### src/rtl/kbd_pkg.sv
`default_nettype none
// ============================================================================
//  Module   : kbd_pkg
//  Brief    : Shared types, key codes and helpers for the 4x4 keypad scanner
//  Revision : 1.0  initial release
// ============================================================================
package kbd_pkg;

  // Scanner FSM states
  typedef enum logic [1:0] {
    SCAN   = 2'd0,
    DBNC_P = 2'd1,
    HOLD   = 2'd2,
    DBNC_R = 2'd3
  } kbd_state_t;

  // Result of classifying a row-sense pattern
  typedef struct packed {
    logic       valid;  // exactly one row line is low
    logic [1:0] idx;    // index of that low line
  } onehot_t;

  localparam logic [3:0] KEY_0 = 4'h0;
  localparam logic [3:0] KEY_1 = 4'h1;
  localparam logic [3:0] KEY_2 = 4'h2;
  localparam logic [3:0] KEY_3 = 4'h3;
  localparam logic [3:0] KEY_4 = 4'h4;
  localparam logic [3:0] KEY_5 = 4'h5;
  localparam logic [3:0] KEY_6 = 4'h6;
  localparam logic [3:0] KEY_7 = 4'h7;
  localparam logic [3:0] KEY_8 = 4'h8;
  localparam logic [3:0] KEY_9 = 4'h9;
  localparam logic [3:0] KEY_A = 4'hA;
  localparam logic [3:0] KEY_B = 4'hB;
  localparam logic [3:0] KEY_C = 4'hC;
  localparam logic [3:0] KEY_D = 4'hD;
  localparam logic [3:0] KEY_E = 4'hE;
  localparam logic [3:0] KEY_F = 4'hF;

  // Physical keypad legend: row 0 is the top row, column 0 the leftmost
  function automatic logic [3:0] key_map(input logic [1:0] row_idx, input logic [1:0] col_idx);
    logic [3:0] code;
    code = KEY_0;
    case ({row_idx, col_idx})
      4'b00_00: code = KEY_1;
      4'b00_01: code = KEY_2;
      4'b00_10: code = KEY_3;
      4'b00_11: code = KEY_A;
      4'b01_00: code = KEY_4;
      4'b01_01: code = KEY_5;
      4'b01_10: code = KEY_6;
      4'b01_11: code = KEY_B;
      4'b10_00: code = KEY_7;
      4'b10_01: code = KEY_8;
      4'b10_10: code = KEY_9;
      4'b10_11: code = KEY_C;
      4'b11_00: code = KEY_E;
      4'b11_01: code = KEY_0;
      4'b11_10: code = KEY_F;
      default:  code = KEY_D;
    endcase
    return code;
  endfunction

  // Accept only patterns with a single low line; anything else is idle or a ghost
  function automatic onehot_t onehot_low(input logic [3:0] rows);
    onehot_t res;
    res.valid = 1'b0;
    res.idx   = 2'd0;
    case (rows)
      4'b1110: begin res.valid = 1'b1; res.idx = 2'd0; end
      4'b1101: begin res.valid = 1'b1; res.idx = 2'd1; end
      4'b1011: begin res.valid = 1'b1; res.idx = 2'd2; end
      4'b0111: begin res.valid = 1'b1; res.idx = 2'd3; end
      default: ;
    endcase
    return res;
  endfunction

endpackage
`default_nettype wire

### src/rtl/kbd_sync2.sv
`default_nettype none
// ============================================================================
//  Module   : kbd_sync2
//  Brief    : Two-flop synchronizer, resets to all ones (idle pulled-up lines)
//  Revision : 1.0  initial release
// ============================================================================
module kbd_sync2 #(
  parameter int WIDTH = 4
) (
  input  logic             clk,
  input  logic             reset,
  input  logic [WIDTH-1:0] i_d,
  output logic [WIDTH-1:0] o_q
);

  logic [WIDTH-1:0] r_meta;
  logic [WIDTH-1:0] r_sync;

  // Two register stages to settle metastability on the asynchronous inputs
  always_ff @(posedge clk) begin
    if (reset) begin
      r_meta <= '1;
      r_sync <= '1;
    end else begin
      r_meta <= i_d;
      r_sync <= r_meta;
    end
  end

  assign o_q = r_sync;

endmodule
`default_nettype wire

### src/rtl/keypad_scanner.sv
`default_nettype none
// ============================================================================
//  Module   : keypad_scanner
//  Brief    : 4x4 keypad column scanner with press/release debounce, ghost
//             rejection and a one-cycle strobe per accepted key
//  Revision : 1.0  initial release
// ============================================================================
module keypad_scanner
  import kbd_pkg::*;
#(
  parameter int SCAN_DIV     = 4,
  parameter int DEBOUNCE_CNT = 200
) (
  input  logic       clk,
  input  logic       reset,
  input  logic [3:0] kb_row_i,
  output logic [3:0] kb_col_o,
  output logic [3:0] key_code,
  output logic       key_valid,
  output logic       key_held
);

  localparam int DW_W = (SCAN_DIV > 1) ? $clog2(SCAN_DIV) : 1;
  localparam int DB_W = $clog2(DEBOUNCE_CNT + 1);
  localparam logic [DW_W-1:0] DWELL_LAST = DW_W'(SCAN_DIV - 1);
  localparam logic [DB_W-1:0] DBNC_LAST  = DB_W'(DEBOUNCE_CNT - 1);
  localparam logic [DB_W-1:0] DBNC_SAT   = DB_W'(DEBOUNCE_CNT);

  logic [3:0]      w_row_s;
  onehot_t         w_hit;
  logic [1:0]      w_col_next_idx;
  logic [3:0]      w_col_next_drive;
  logic [DB_W-1:0] w_dbnc_inc;

  kbd_state_t      r_state;
  logic [DW_W-1:0] r_dwell;
  logic [DB_W-1:0] r_dbnc;
  logic [1:0]      r_col_idx;
  logic [3:0]      r_col_drive;
  logic [3:0]      r_pat;
  logic [1:0]      r_row_idx;
  logic [3:0]      r_code;
  logic            r_valid;
  logic            r_held;

  kbd_sync2 #(.WIDTH(4)) u_row_sync (
    .clk   (clk),
    .reset (reset),
    .i_d   (kb_row_i),
    .o_q   (w_row_s)
  );

  assign w_hit            = onehot_low(w_row_s);
  assign w_col_next_idx   = r_col_idx + 2'd1;
  assign w_col_next_drive = ~(4'b0001 << w_col_next_idx);
  // Saturating increment so a stuck counter can never wrap into a false match
  assign w_dbnc_inc       = (r_dbnc == DBNC_SAT) ? r_dbnc : r_dbnc + DB_W'(1);

  // Scan / debounce FSM with its dwell, debounce and column registers
  always_ff @(posedge clk) begin
    if (reset) begin
      r_state     <= SCAN;
      r_dwell     <= '0;
      r_dbnc      <= '0;
      r_col_idx   <= 2'd0;
      r_col_drive <= 4'b1110;
      r_pat       <= 4'hF;
      r_row_idx   <= 2'd0;
      r_code      <= KEY_0;
      r_valid     <= 1'b0;
      r_held      <= 1'b0;
    end else begin
      r_valid <= 1'b0;
      case (r_state)
        SCAN: begin
          // Rows only get a full sync latency to settle on the last dwell cycle
          if (r_dwell == DWELL_LAST) begin
            r_dwell <= '0;
            if (w_hit.valid) begin
              r_pat     <= w_row_s;
              r_row_idx <= w_hit.idx;
              r_dbnc    <= '0;
              r_state   <= DBNC_P;
            end else begin
              r_col_idx   <= w_col_next_idx;
              r_col_drive <= w_col_next_drive;
            end
          end else begin
            r_dwell <= r_dwell + DW_W'(1);
          end
        end
        DBNC_P: begin
          if (w_row_s != r_pat) begin
            r_state     <= SCAN;
            r_dwell     <= '0;
            r_col_idx   <= w_col_next_idx;
            r_col_drive <= w_col_next_drive;
          end else if (r_dbnc == DBNC_LAST) begin
            r_code  <= key_map(r_row_idx, r_col_idx);
            r_valid <= 1'b1;
            r_held  <= 1'b1;
            r_dbnc  <= w_dbnc_inc;
            r_state <= HOLD;
          end else begin
            r_dbnc <= w_dbnc_inc;
          end
        end
        HOLD: begin
          // Column stays frozen, so keys in other columns cannot be seen here
          if (w_row_s == 4'hF) begin
            r_dbnc  <= '0;
            r_state <= DBNC_R;
          end
        end
        DBNC_R: begin
          if (w_row_s != 4'hF) begin
            r_dbnc  <= '0;
            r_state <= HOLD;
          end else if (r_dbnc == DBNC_LAST) begin
            r_held      <= 1'b0;
            r_state     <= SCAN;
            r_dwell     <= '0;
            r_col_idx   <= w_col_next_idx;
            r_col_drive <= w_col_next_drive;
          end else begin
            r_dbnc <= w_dbnc_inc;
          end
        end
        default: r_state <= SCAN;
      endcase
    end
  end

  assign kb_col_o  = r_col_drive;
  assign key_code  = r_code;
  assign key_valid = r_valid;
  assign key_held  = r_held;

endmodule
`default_nettype wire
### config.mk
export PLATFORM = asap7
export DESIGN_NAME = keypad_scanner
export DESIGN_NICKNAME = d
export VERILOG_FILES = /design/src/rtl/kbd_pkg.sv /design/src/rtl/kbd_sync2.sv /design/src/rtl/keypad_scanner.sv
export SDC_FILE = /design/constraint.sdc
export NUM_CORES = 1
export LEC_CHECK = 0
export BUFFER_PORTS_ARGS = -buffer_cell BUFx4_ASAP7_75t_R
export CAP_MARGIN = 40
export CORE_MARGIN = 0.75
export CORE_UTILIZATION = 30
export CORNER = BC
export DETAILED_ROUTE_END_ITERATION = 16
export PLACE_DENSITY = 0.44
export SYNTH_ARGS = -nofsm -noshare
export SYNTH_HDL_FRONTEND = slang
export SYNTH_SLANG_ARGS = --single-unit
export TNS_END_PERCENT = 30
### constraint.sdc
# times in ps, capacitances in fF
create_clock -name clk -period 460 [get_ports clk]
set_clock_uncertainty 5 [all_clocks]
set_input_delay 69 -clock clk [delete_from_list [all_inputs] [get_ports clk]]
set_output_delay 69 -clock clk [all_outputs]
set_load 0.5 [all_outputs]
## Yosys cells after proc, flatten, opt, wreduce, memory -nomap -nowiden

Memory sizes are Yosys's and may differ from the RTL's. A register that Yosys moved wholly into a read port is not among the register bits.
Cells that the tools add are included.
Widths: inputs -> output; s select.

- Bits in registers: 34
- Bits in latches: 0
- RAM bits: 0
- Bits in read-only memories: 64
- Output and inout bits: 10
- Memories kept: 1

Memories:

| memory | depth | width | rd ports | clocked after Yosys merged registers in | wr ports | RTL line | RTL |
|---|---|---|---|---|---|---|---|
| (name not given) | 16 | 4 | 1 | 1 | 0 | kbd_pkg.sv:44 | `case ({row_idx, col_idx})` |

- Add/subtract/negate cells: 3
- $mul: 0
- Divide/modulo/power cells: 0
- Magnitude comparators: 0
- Equal/unequal tests: 25
- Shift operators: 1
- Multiplexer cells: 39
- Bitwise operators: 3
- Reduce and logical (&&, ||, !) cells: 11

Operator list:

| cell | number |
|---|---|
| $mux 8 | 7 |
| $pmux 8 s4 | 1 |
| $mux 2 | 15 |
| $mux 4 | 5 |
| $ne 2x2->1 const B | 9 |
| $eq 4x4->1 const B | 4 |
| $eq 8x8->1 const B | 2 |
| $reduce_and 5->1 | 3 |
| $pmux 2 s3 | 2 |
| $pmux 3 s4 | 1 |
| $pmux 4 s3 | 1 |
| $ne 3x3->1 const B | 3 |
| $add 8x1->8 const B | 1 |
| $pmux 2 s4 | 1 |
| $eq 2x2->1 const B | 3 |
| $reduce_and 3->1 | 2 |
| $reduce_and 6->1 | 1 |
| $mux 1 | 5 |
| $add 2x1->2 const B | 2 |
| $eq 4x3->1 const B | 1 |
| $ne 4x4->1 | 1 |
| $ne 4x4->1 const B | 1 |
| $not 4->4 | 1 |
| $reduce_and 4->1 | 1 |
| 8 further kinds | 9 |

## Longest topological paths before layout

Gate-level depths: netlist of run 1.

- Word-level depth: 6
- Depth in mapped cells: 8

## By module

From an unflattened synthesis of run 1, not the netlist that was laid out.

- Cells, all modules: 242
- Area total of the unflattened synthesis: 30.589 µm²

Modules (own cells, without submodules):

| module | instances | cells each | area an instance (µm²) | sequential area each (µm²) |
|---|---|---|---|---|
| keypad_scanner | 1 | 221 | 27.060 | 8.748 |
| kbd_sync2 | 1 | 21 | 3.528 | 2.333 |

## Worst setup path before layout of run 1

No wires, ideal clock.

- Path type: reg2reg
- From: register u_row_sync.r_sync[0] (netlist: u_row_sync.o_q[0])
- To: register r_col_drive[1] (netlist: kb_col_o[1])
- Data arrival time: 197.1 ps
- Slack: 242.8 ps
- Stages on the path, launching flop included: 8
- Cells stage by stage: DFFHQNx1 XOR2x2 OR5x1 AO32x1 NAND3x1 BUFx6f OR3x1 AO21x1

- Cells in the longest elaborated chain, start to end: 4
- Elaborated cells on any way between the ends: 11
- Classes of those cells: eq/ne (9); mux (1); reduce/logical (1)

RTL lines:

| what | RTL line | RTL |
|---|---|---|
| from (decl) | kbd_sync2.sv:17 | `logic [WIDTH-1:0] r_sync;` |
| from (signal assigned) | kbd_sync2.sv:26 | `r_sync <= r_meta;` |
| $eq 4x3->1 or $eq 4x4->1 (tied branches) | kbd_pkg.sv:70 | `case (rows)` |
| $pmux 3 s4 | kbd_pkg.sv:70 |  |
| $ne 2x2->1 (no source line) | n/a |  |
| $reduce_and 6->1 (no source line) * | n/a |  |
| to (signal assigned) | keypad_scanner.sv:86 | `r_col_drive <= w_col_next_drive;` |
| to (signal assigned) | keypad_scanner.sv:97 | `r_col_drive <= w_col_next_drive;` |
| to (signal assigned) | keypad_scanner.sv:124 | `r_col_drive <= w_col_next_drive;` |
| to (decl) | keypad_scanner.sv:39 | `logic [3:0] r_col_drive;` |

Mark *: on every way between the ends. The rest lies on a longest branch, timed or not.
A chain may end at the register's enable or synchronous reset.

## Worst setup path after layout of run 1

- From: register u_row_sync.r_sync[1] (netlist: u_row_sync.o_q[1])
- To: register r_col_drive[0] (netlist: kb_col_o[0])

The elaborated chain is that of the path after synthesis.

==> flow_metrics.py, run 1 <==
metrics = {
    "run_status": {
        "status": "finished clean",
    },
    "finish": {
        "area_growth_pct": 8.60,
        "antennaDiodeCount": 0,
        "drive_above_1_share_pct": 24.1,
        "final_common_cell": "DFFHQNx1",
        "final_cell_mix": "38 x DFFHQNx1, 35 x INVx1, 26 x AO21x1",
        "fin_nets": 251,
        "nFillCells": 464,
    },
    "worst_setup_path": {
        "worstReg2RegEnd": "kb_col_o[0]$_SDFFE_PP0P_",
        "ff2ff_path_depth": 6,
        "max_stage_delay_ps": 60,
        "start_kind": "flop",
        "reg2reg_slack_ps": 206,
        "r2r-start": "u_row_sync.o_q[1]$_SDFF_PP1_",
        "cp_slowest_cell": "DFFHQNx1",
        "setup.worst_path.start": "u_row_sync.o_q[1]$_SDFF_PP1_",
        "critical_path_class": "reg -> reg",
        "critPathRequiredTime_ps": 482,
        "critPathMaxFanout": 11,
        "path_cells": "XOR2x2 > OR5x1 > AO32x1 > NAND3x1 > NOR2x1 > AOI221x1",
        "end_kind": "flop",
        "arrival_ps": 276,
    },
    "place": {
        "port_buffers": 15,
        "place_congestion": 0.534,
        "dp_hpwl_um": 359,
    },
    "clock_network": {
        "clk_latency_ps": 40,
        "clk_pin_slew_ps": 27,
        "postCtsSetupRepairBufs": 0,
        "clockBufferDepth": 2,
        "clockRootBuffer": "BUFx2",
        "post_cts_resized": 0,
        "htreeDepth": 2,
        "hold_buffers": 0,
        "cts_tree": "built",
        "cts_buffers": 5,
        "cts.sinks": 38,
    },
    "global_route": {
        "overflow": 0,
        "grt_max_degree": 26,
        "grt_use_total_pct": 4.91,
        "grt_pass1_vias": 1830,
        "grt_pass1_wl_um": 835,
    },
    "timing": {
        "fin_crit_ps": 254,
        "fin_setup_tns_ps": 0,
        "timing.final.crit_share_pct": 55.2,
        "max_slew_margin_pct": 59.3,
        "worst_slew_pin_slew_ps": 130,
        "final_max_slew_viol_count": 0,
        "hold_ws_ps": 24.0,
        "hold_viol_final": 0,
        "setup_viol": 0,
        "rsz0062_at_grt": "no",
        "fmax_mhz": 3940,
    },
    "pwr": {
        "p_leak_nw": 20.0,
        "ir_worst_vdd_mv": 1.30,
        "powerDensity_mw_per_mm2": 6690,
    },
    "flow_run": {
        "drv_cap": 0,
    },
    "route": {
        "route.detailed.drc": 0,
        "dr.pass1.iters": 2,
        "wl_per_cell_um": 1.61,
        "viasPerCell": 6.22,
        "via_count": 1971,
        "drt-initial-drc-count": 31,
        "drt-total-wl_um": 511,
        "ant_nets": 0,
    },
    "floorplanning": {
        "die_area_um2": 132,
        "initial_utilization_pct": 30.9,
        "coreArea_um2": 96.6,
        "die_w_um": 11.5,
        "dieHeight_um": 11.5,
        "io_pins": 16,
        "rows": 36,
    },
    "synth": {
        "ys_warn_count": 1,
        "synth_adder_area_share_pct": 0,
        "synth-xor-area-share_pct": 3.81,
        "synth.distinct_cells": 33,
        "syn_inst": 240,
        "syn_avg_cell_area_um2": 0.124,
        "syn_nets": 246,
        "ys_ff_latch": 38,
        "synth_area_leaders": "DFFHQNx1 37%, AO21x1 7.6%, NAND2x1 5.6%, INVx1 5.1%, OR3x1 3.8%",
        "synth_area_um2": 29.8,
        "synth_compound_area_share_pct": 24.6,
        "synth_top_area_cell": "DFFHQNx1",
        "synthSimpleGateAreaFrac_pct": 23.9,
        "synth_top_area_share_pct": 37.1,
        "synth_comb_area_leader": "compound AO/OA/AOI/OAI gates",
        "synth_seq_area_share_pct": 37.1,
    },
    "worst_hold_path": {
        "min_path_type": "reg -> reg",
        "min_to": "u_row_sync.o_q[1]$_SDFF_PP1_",
        "hp-start": "u_row_sync.r_meta[1]$_SDFF_PP1_",
        "whs_path_depth": 1,
    },
}
-- flip-flops by register name, summed over array words and instances (netlist names) --
| register | cells |
|---|---|
| r_row_idx | 2 |
| key_code | 4 |
| r_dbnc | 8 |
| u_row_sync.o_q | 4 |
| r_pat | 4 |
| kb_col_o | 4 |
| u_row_sync.r_meta | 4 |
| key_valid | 1 |
| r_col_idx | 2 |
| r_state | 2 |
| key_held | 1 |
| r_dwell | 2 |
-- power by group --
group          switching, mW  leakage [nW]  internal [mW]
sequential           0.00402          5.73          0.127
clock                 0.0419         0.353         0.0212
combinational         0.0121          13.9         0.0110
total                 0.0580          20.0          0.159
-- per-layer routing --
metal  wire, um  global-route usage, %
M7            0                      0
M4           27                   1.62
M5           11                   1.50
M3          256                   10.0
M2          217                   10.7
M6            0                      0
-- cell type report --
type                            count  area, um^2  share of cell area (%)
Tap cell                           72        2.10                    6.48
Clock buffer                        6       0.481                    1.48
Inverter                           35        1.53                    4.72
Sequential cell                    38        11.1                    34.2
Clock inverter                      1      0.0729                   0.225
Timing Repair Buffer               15        1.53                    4.72
Multi-Input combinational cell    150        15.6                    48.2
-- cell usage after synthesis --
cell	count
AND2x2	5
AND3x1	5
AND4x1	2
AND5x1	1
AO211x2	1
AO21x1	26
AO221x1	1
AO22x1	1
AO32x1	9
AOI211x1	2
AOI21x1	8
AOI221x1	1
AOI22x1	1
BUFx2	11
BUFx4f	2
BUFx6f	4
DFFHQNx1	38
INVx1	35
NAND2x1	19
NAND3x1	3
NOR2x1	8
NOR3x1	1
OA211x2	4
OA21x2	10
OAI21x1	2
OAI22x1	1
OR2x2	11
OR3x1	13
OR4x1	6
OR5x1	2
XNOR2x2	2
XOR2x1	1
XOR2x2	4
-- worst max-delay path: cells and delay by family (launching register included) --
kind | cells | cell delay (ps)
flops | 1 | 60
compound gates | 2 | 45
xor+xnor | 1 | 30
simple gates | 3 | 99
-- per-stage QoR --
| stage | std cells | power [mW] | area [um^2] | setup WS, ps | utilization [%] |
|---|---|---|---|---|---|
| floorplan | 240 | 0.157 | 29.8 | 243 | - |
| global placement | 310 | 0.159 | 31.9 | 215 | 33.0 |
| detailed placement | 310 | 0.159 | 31.9 | 213 | 33.0 |
| CTS | 317 | 0.219 | 32.4 | 207 | 33.6 |
| global route | 317 | 0.225 | 32.4 | 199 | 33.6 |
| finish | 317 | 0.217 | 32.4 | 206 | 33.6 |
-- worst max path at each step --
stage,endpoint,slack (ps),cells past startpoint
after floorplan,kb_col_o[1]$_SDFFE_PP1P_,243,7
after global placement,kb_col_o[3]$_SDFFE_PP1P_,215,6
after detailed placement,kb_col_o[3]$_SDFFE_PP1P_,213,6
after CTS,kb_col_o[0]$_SDFFE_PP0P_,207,6
after global routing,kb_col_o[0]$_SDFFE_PP0P_,199,6
final,kb_col_o[0]$_SDFFE_PP0P_,206,6
-- logic make-up after synthesis --
logic type	count (synthesis)
simple gates	76
xor+xnor	7
compound gates	67
flops	38
buf+inv	52
Note: power is estimated with default switching activity, not from simulation.
==> run 2: changes to the inputs <==
--- a/config.mk
+++ b/config.mk
@@ -11,7 +11,7 @@
 export CORE_UTILIZATION = 30
 export CORNER = BC
 export DETAILED_ROUTE_END_ITERATION = 16
-export PLACE_DENSITY = 0.44
+export PLACE_DENSITY = 0.45
 export SYNTH_ARGS = -nofsm -noshare
 export SYNTH_HDL_FRONTEND = slang
 export SYNTH_SLANG_ARGS = --single-unit
==> constraint.sdc (replaced) <==
# times in ps, capacitances in fF
create_clock -name clk -period 230 [get_ports clk]
set_clock_uncertainty 5 [all_clocks]
set_input_delay 34.5 -clock clk [delete_from_list [all_inputs] [get_ports clk]]
set_output_delay 34.5 -clock clk [all_outputs]
set_load 0.5 [all_outputs]
==> flow_metrics.py, run 2 (same netlist as run 1, synthesis figures left out) <==
metrics = {
    "pwr": {
        "finalPower_mw": 0.533,
        "p_leak_nw": 23.3,
        "ir_worst_vdd_mv": 4.29,
        "powerDensity_mw_per_mm2": 15200,
    },
    "worst_setup_path": {
        "critical_path_class": "reg -> reg",
        "cp_slowest_cell": "DFFHQNx2",
        "critPathMaxFanout": 11,
        "max_stage_delay_ps": 55,
        "start_kind": "flop",
        "critPathRequiredTime_ps": 252,
        "arrival_ps": 241,
        "path_cells": "XOR2x2 > OR5x1 > AO32x1 > NAND3x1 > BUFx6f > NOR2x1 > AOI221x1",
        "end_kind": "flop",
    },
    "floorplanning": {
        "die_area_um2": 132,
        "die_w_um": 11.5,
        "rows": 36,
        "initial_utilization_pct": 30.9,
        "coreArea_um2": 96.6,
        "dieHeight_um": 11.5,
        "io_pins": 16,
    },
    "timing": {
        "rsz0062_at_grt": "no",
        "setup_viol": 0,
        "hold_ws_ps": 6.58,
        "final_max_slew_viol_count": 0,
        "worst_slew_pin_slew_ps": 82.2,
        "fin_setup_tns_ps": 0,
        "timing.final.crit_share_pct": 95.6,
        "fmax_mhz": 4550,
        "hold_viol_final": 0,
        "max_slew_margin_pct": 74.3,
        "fin_crit_ps": 220,
        "setup_ws_ps": 10.2,
    },
    "clock_network": {
        "htreeDepth": 2,
        "clockBufferDepth": 2,
        "cts.sinks": 38,
        "postCtsSetupRepairBufs": 0,
        "cts_tree": "built",
        "clockRootBuffer": "BUFx2",
        "clk_latency_ps": 40,
        "cts_buffers": 5,
        "clk_pin_slew_ps": 28,
    },
    "finish": {
        "largest_reg_flops": 8,
        "regMostFlops": "r_dbnc",
        "drive_above_1_share_pct": 31.8,
        "antennaDiodeCount": 0,
        "nFillCells": 476,
        "area_growth_pct": 17.1,
        "fin_nets": 272,
        "final_cell_mix": "35 x INVx1, 35 x DFFHQNx1, 25 x AO21x1",
        "stdcell_count": 339,
    },
    "global_route": {
        "grt_use_total_pct": 4.95,
        "grt_max_degree": 25,
        "grt_pass1_wl_um": 850,
        "grt_pass1_vias": 1835,
        "overflow": 0,
    },
    "route": {
        "ant_nets": 0,
        "wl_per_cell_um": 1.50,
        "dr.pass1.iters": 3,
        "route.detailed.drc": 0,
        "drt-initial-drc-count": 28,
        "viasPerCell": 5.83,
        "via_count": 1978,
        "drt-total-wl_um": 510,
    },
    "run_status": {
        "status": "finished clean",
    },
    "flow_run": {
        "drv_cap": 0,
    },
    "place": {
        "pre_cts_slack_ps": 3.29,
        "dp_hpwl_um": 377,
        "placed_cells": 331,
        "port_buffers": 15,
        "place_congestion": 0.531,
    },
    "worst_hold_path": {
        "min_path_type": "in -> reg",
    },
}
-- run 2: per-layer routing --
layer / vias up / GRT usage, % / share of wire, % / wire (um)
M2: 1042 / 12.2 / 49 / 249
M3: 60 / 9.04 / 44 / 225
M5: 0 / 1.40 / 2.2 / 11
M7: - / 0 / 0 / 0
M4: 12 / 1.53 / 4.5 / 23
M6: 0 / 0 / 0 / 0
M1: 864 / - / - / -
-- run 2: worst paths after layout --
check / endpoint / start / cells after the start / slack (ps)
setup / recovery: kb_col_o[0]$_SDFFE_PP0P_ / u_row_sync.o_q[1]$_SDFF_PP1_ / 7 / 10
hold / removal: u_row_sync.r_meta[1]$_SDFF_PP1_ / kb_row_i[1] / 2 / 7
hold reg to reg: u_row_sync.o_q[0]$_SDFF_PP1_ / u_row_sync.r_meta[0]$_SDFF_PP1_ / 1 / 27
setup reg to reg: kb_col_o[0]$_SDFFE_PP0P_ / u_row_sync.o_q[1]$_SDFF_PP1_ / 7 / 10
-- run 2: power by group --
group,internal (mW),switching (mW),leakage (nW)
Clock,0.127,0.0901,0.989
Combinational,0.0280,0.0266,16.5
Sequential,0.254,0.00688,5.80
-- run 2: final cells by class --
type | count | area, um^2 | share of cell area, %
Sequential cell | 38 | 11.1 | 31.8
Clock buffer | 8 | 1.15 | 3.29
Tap cell | 72 | 2.10 | 6.01
Timing Repair Buffer | 36 | 3.43 | 9.80
Inverter | 35 | 1.53 | 4.38
Multi-Input combinational cell | 150 | 15.6 | 44.7
-- run 2: worst max-delay path, delay by kind of cell, from the launching register on --
kind | cells | cell delay (ps)
and+or+nand+nor | 3 | 59
AOI/OAI and AO/OA | 2 | 41
buffers and inverters | 1 | 20
DFF | 1 | 55
xor gates and xnor gates | 1 | 25
-- run 2: through the flow --
step	instance area, um^2	util (%)
4_1_cts	34.9	36.1
2_1_floorplan	29.8	-
3_5_place_dp	33.8	34.9
3_3_place_gp	33.8	34.9
5_1_grt	35.0	36.2
6_report	35.0	36.2
-- run 2: repair_timing --
item                       CTS  global route
resized for setup            0             4
setup endpoints to repair    0             5
hold buffers                 0             0
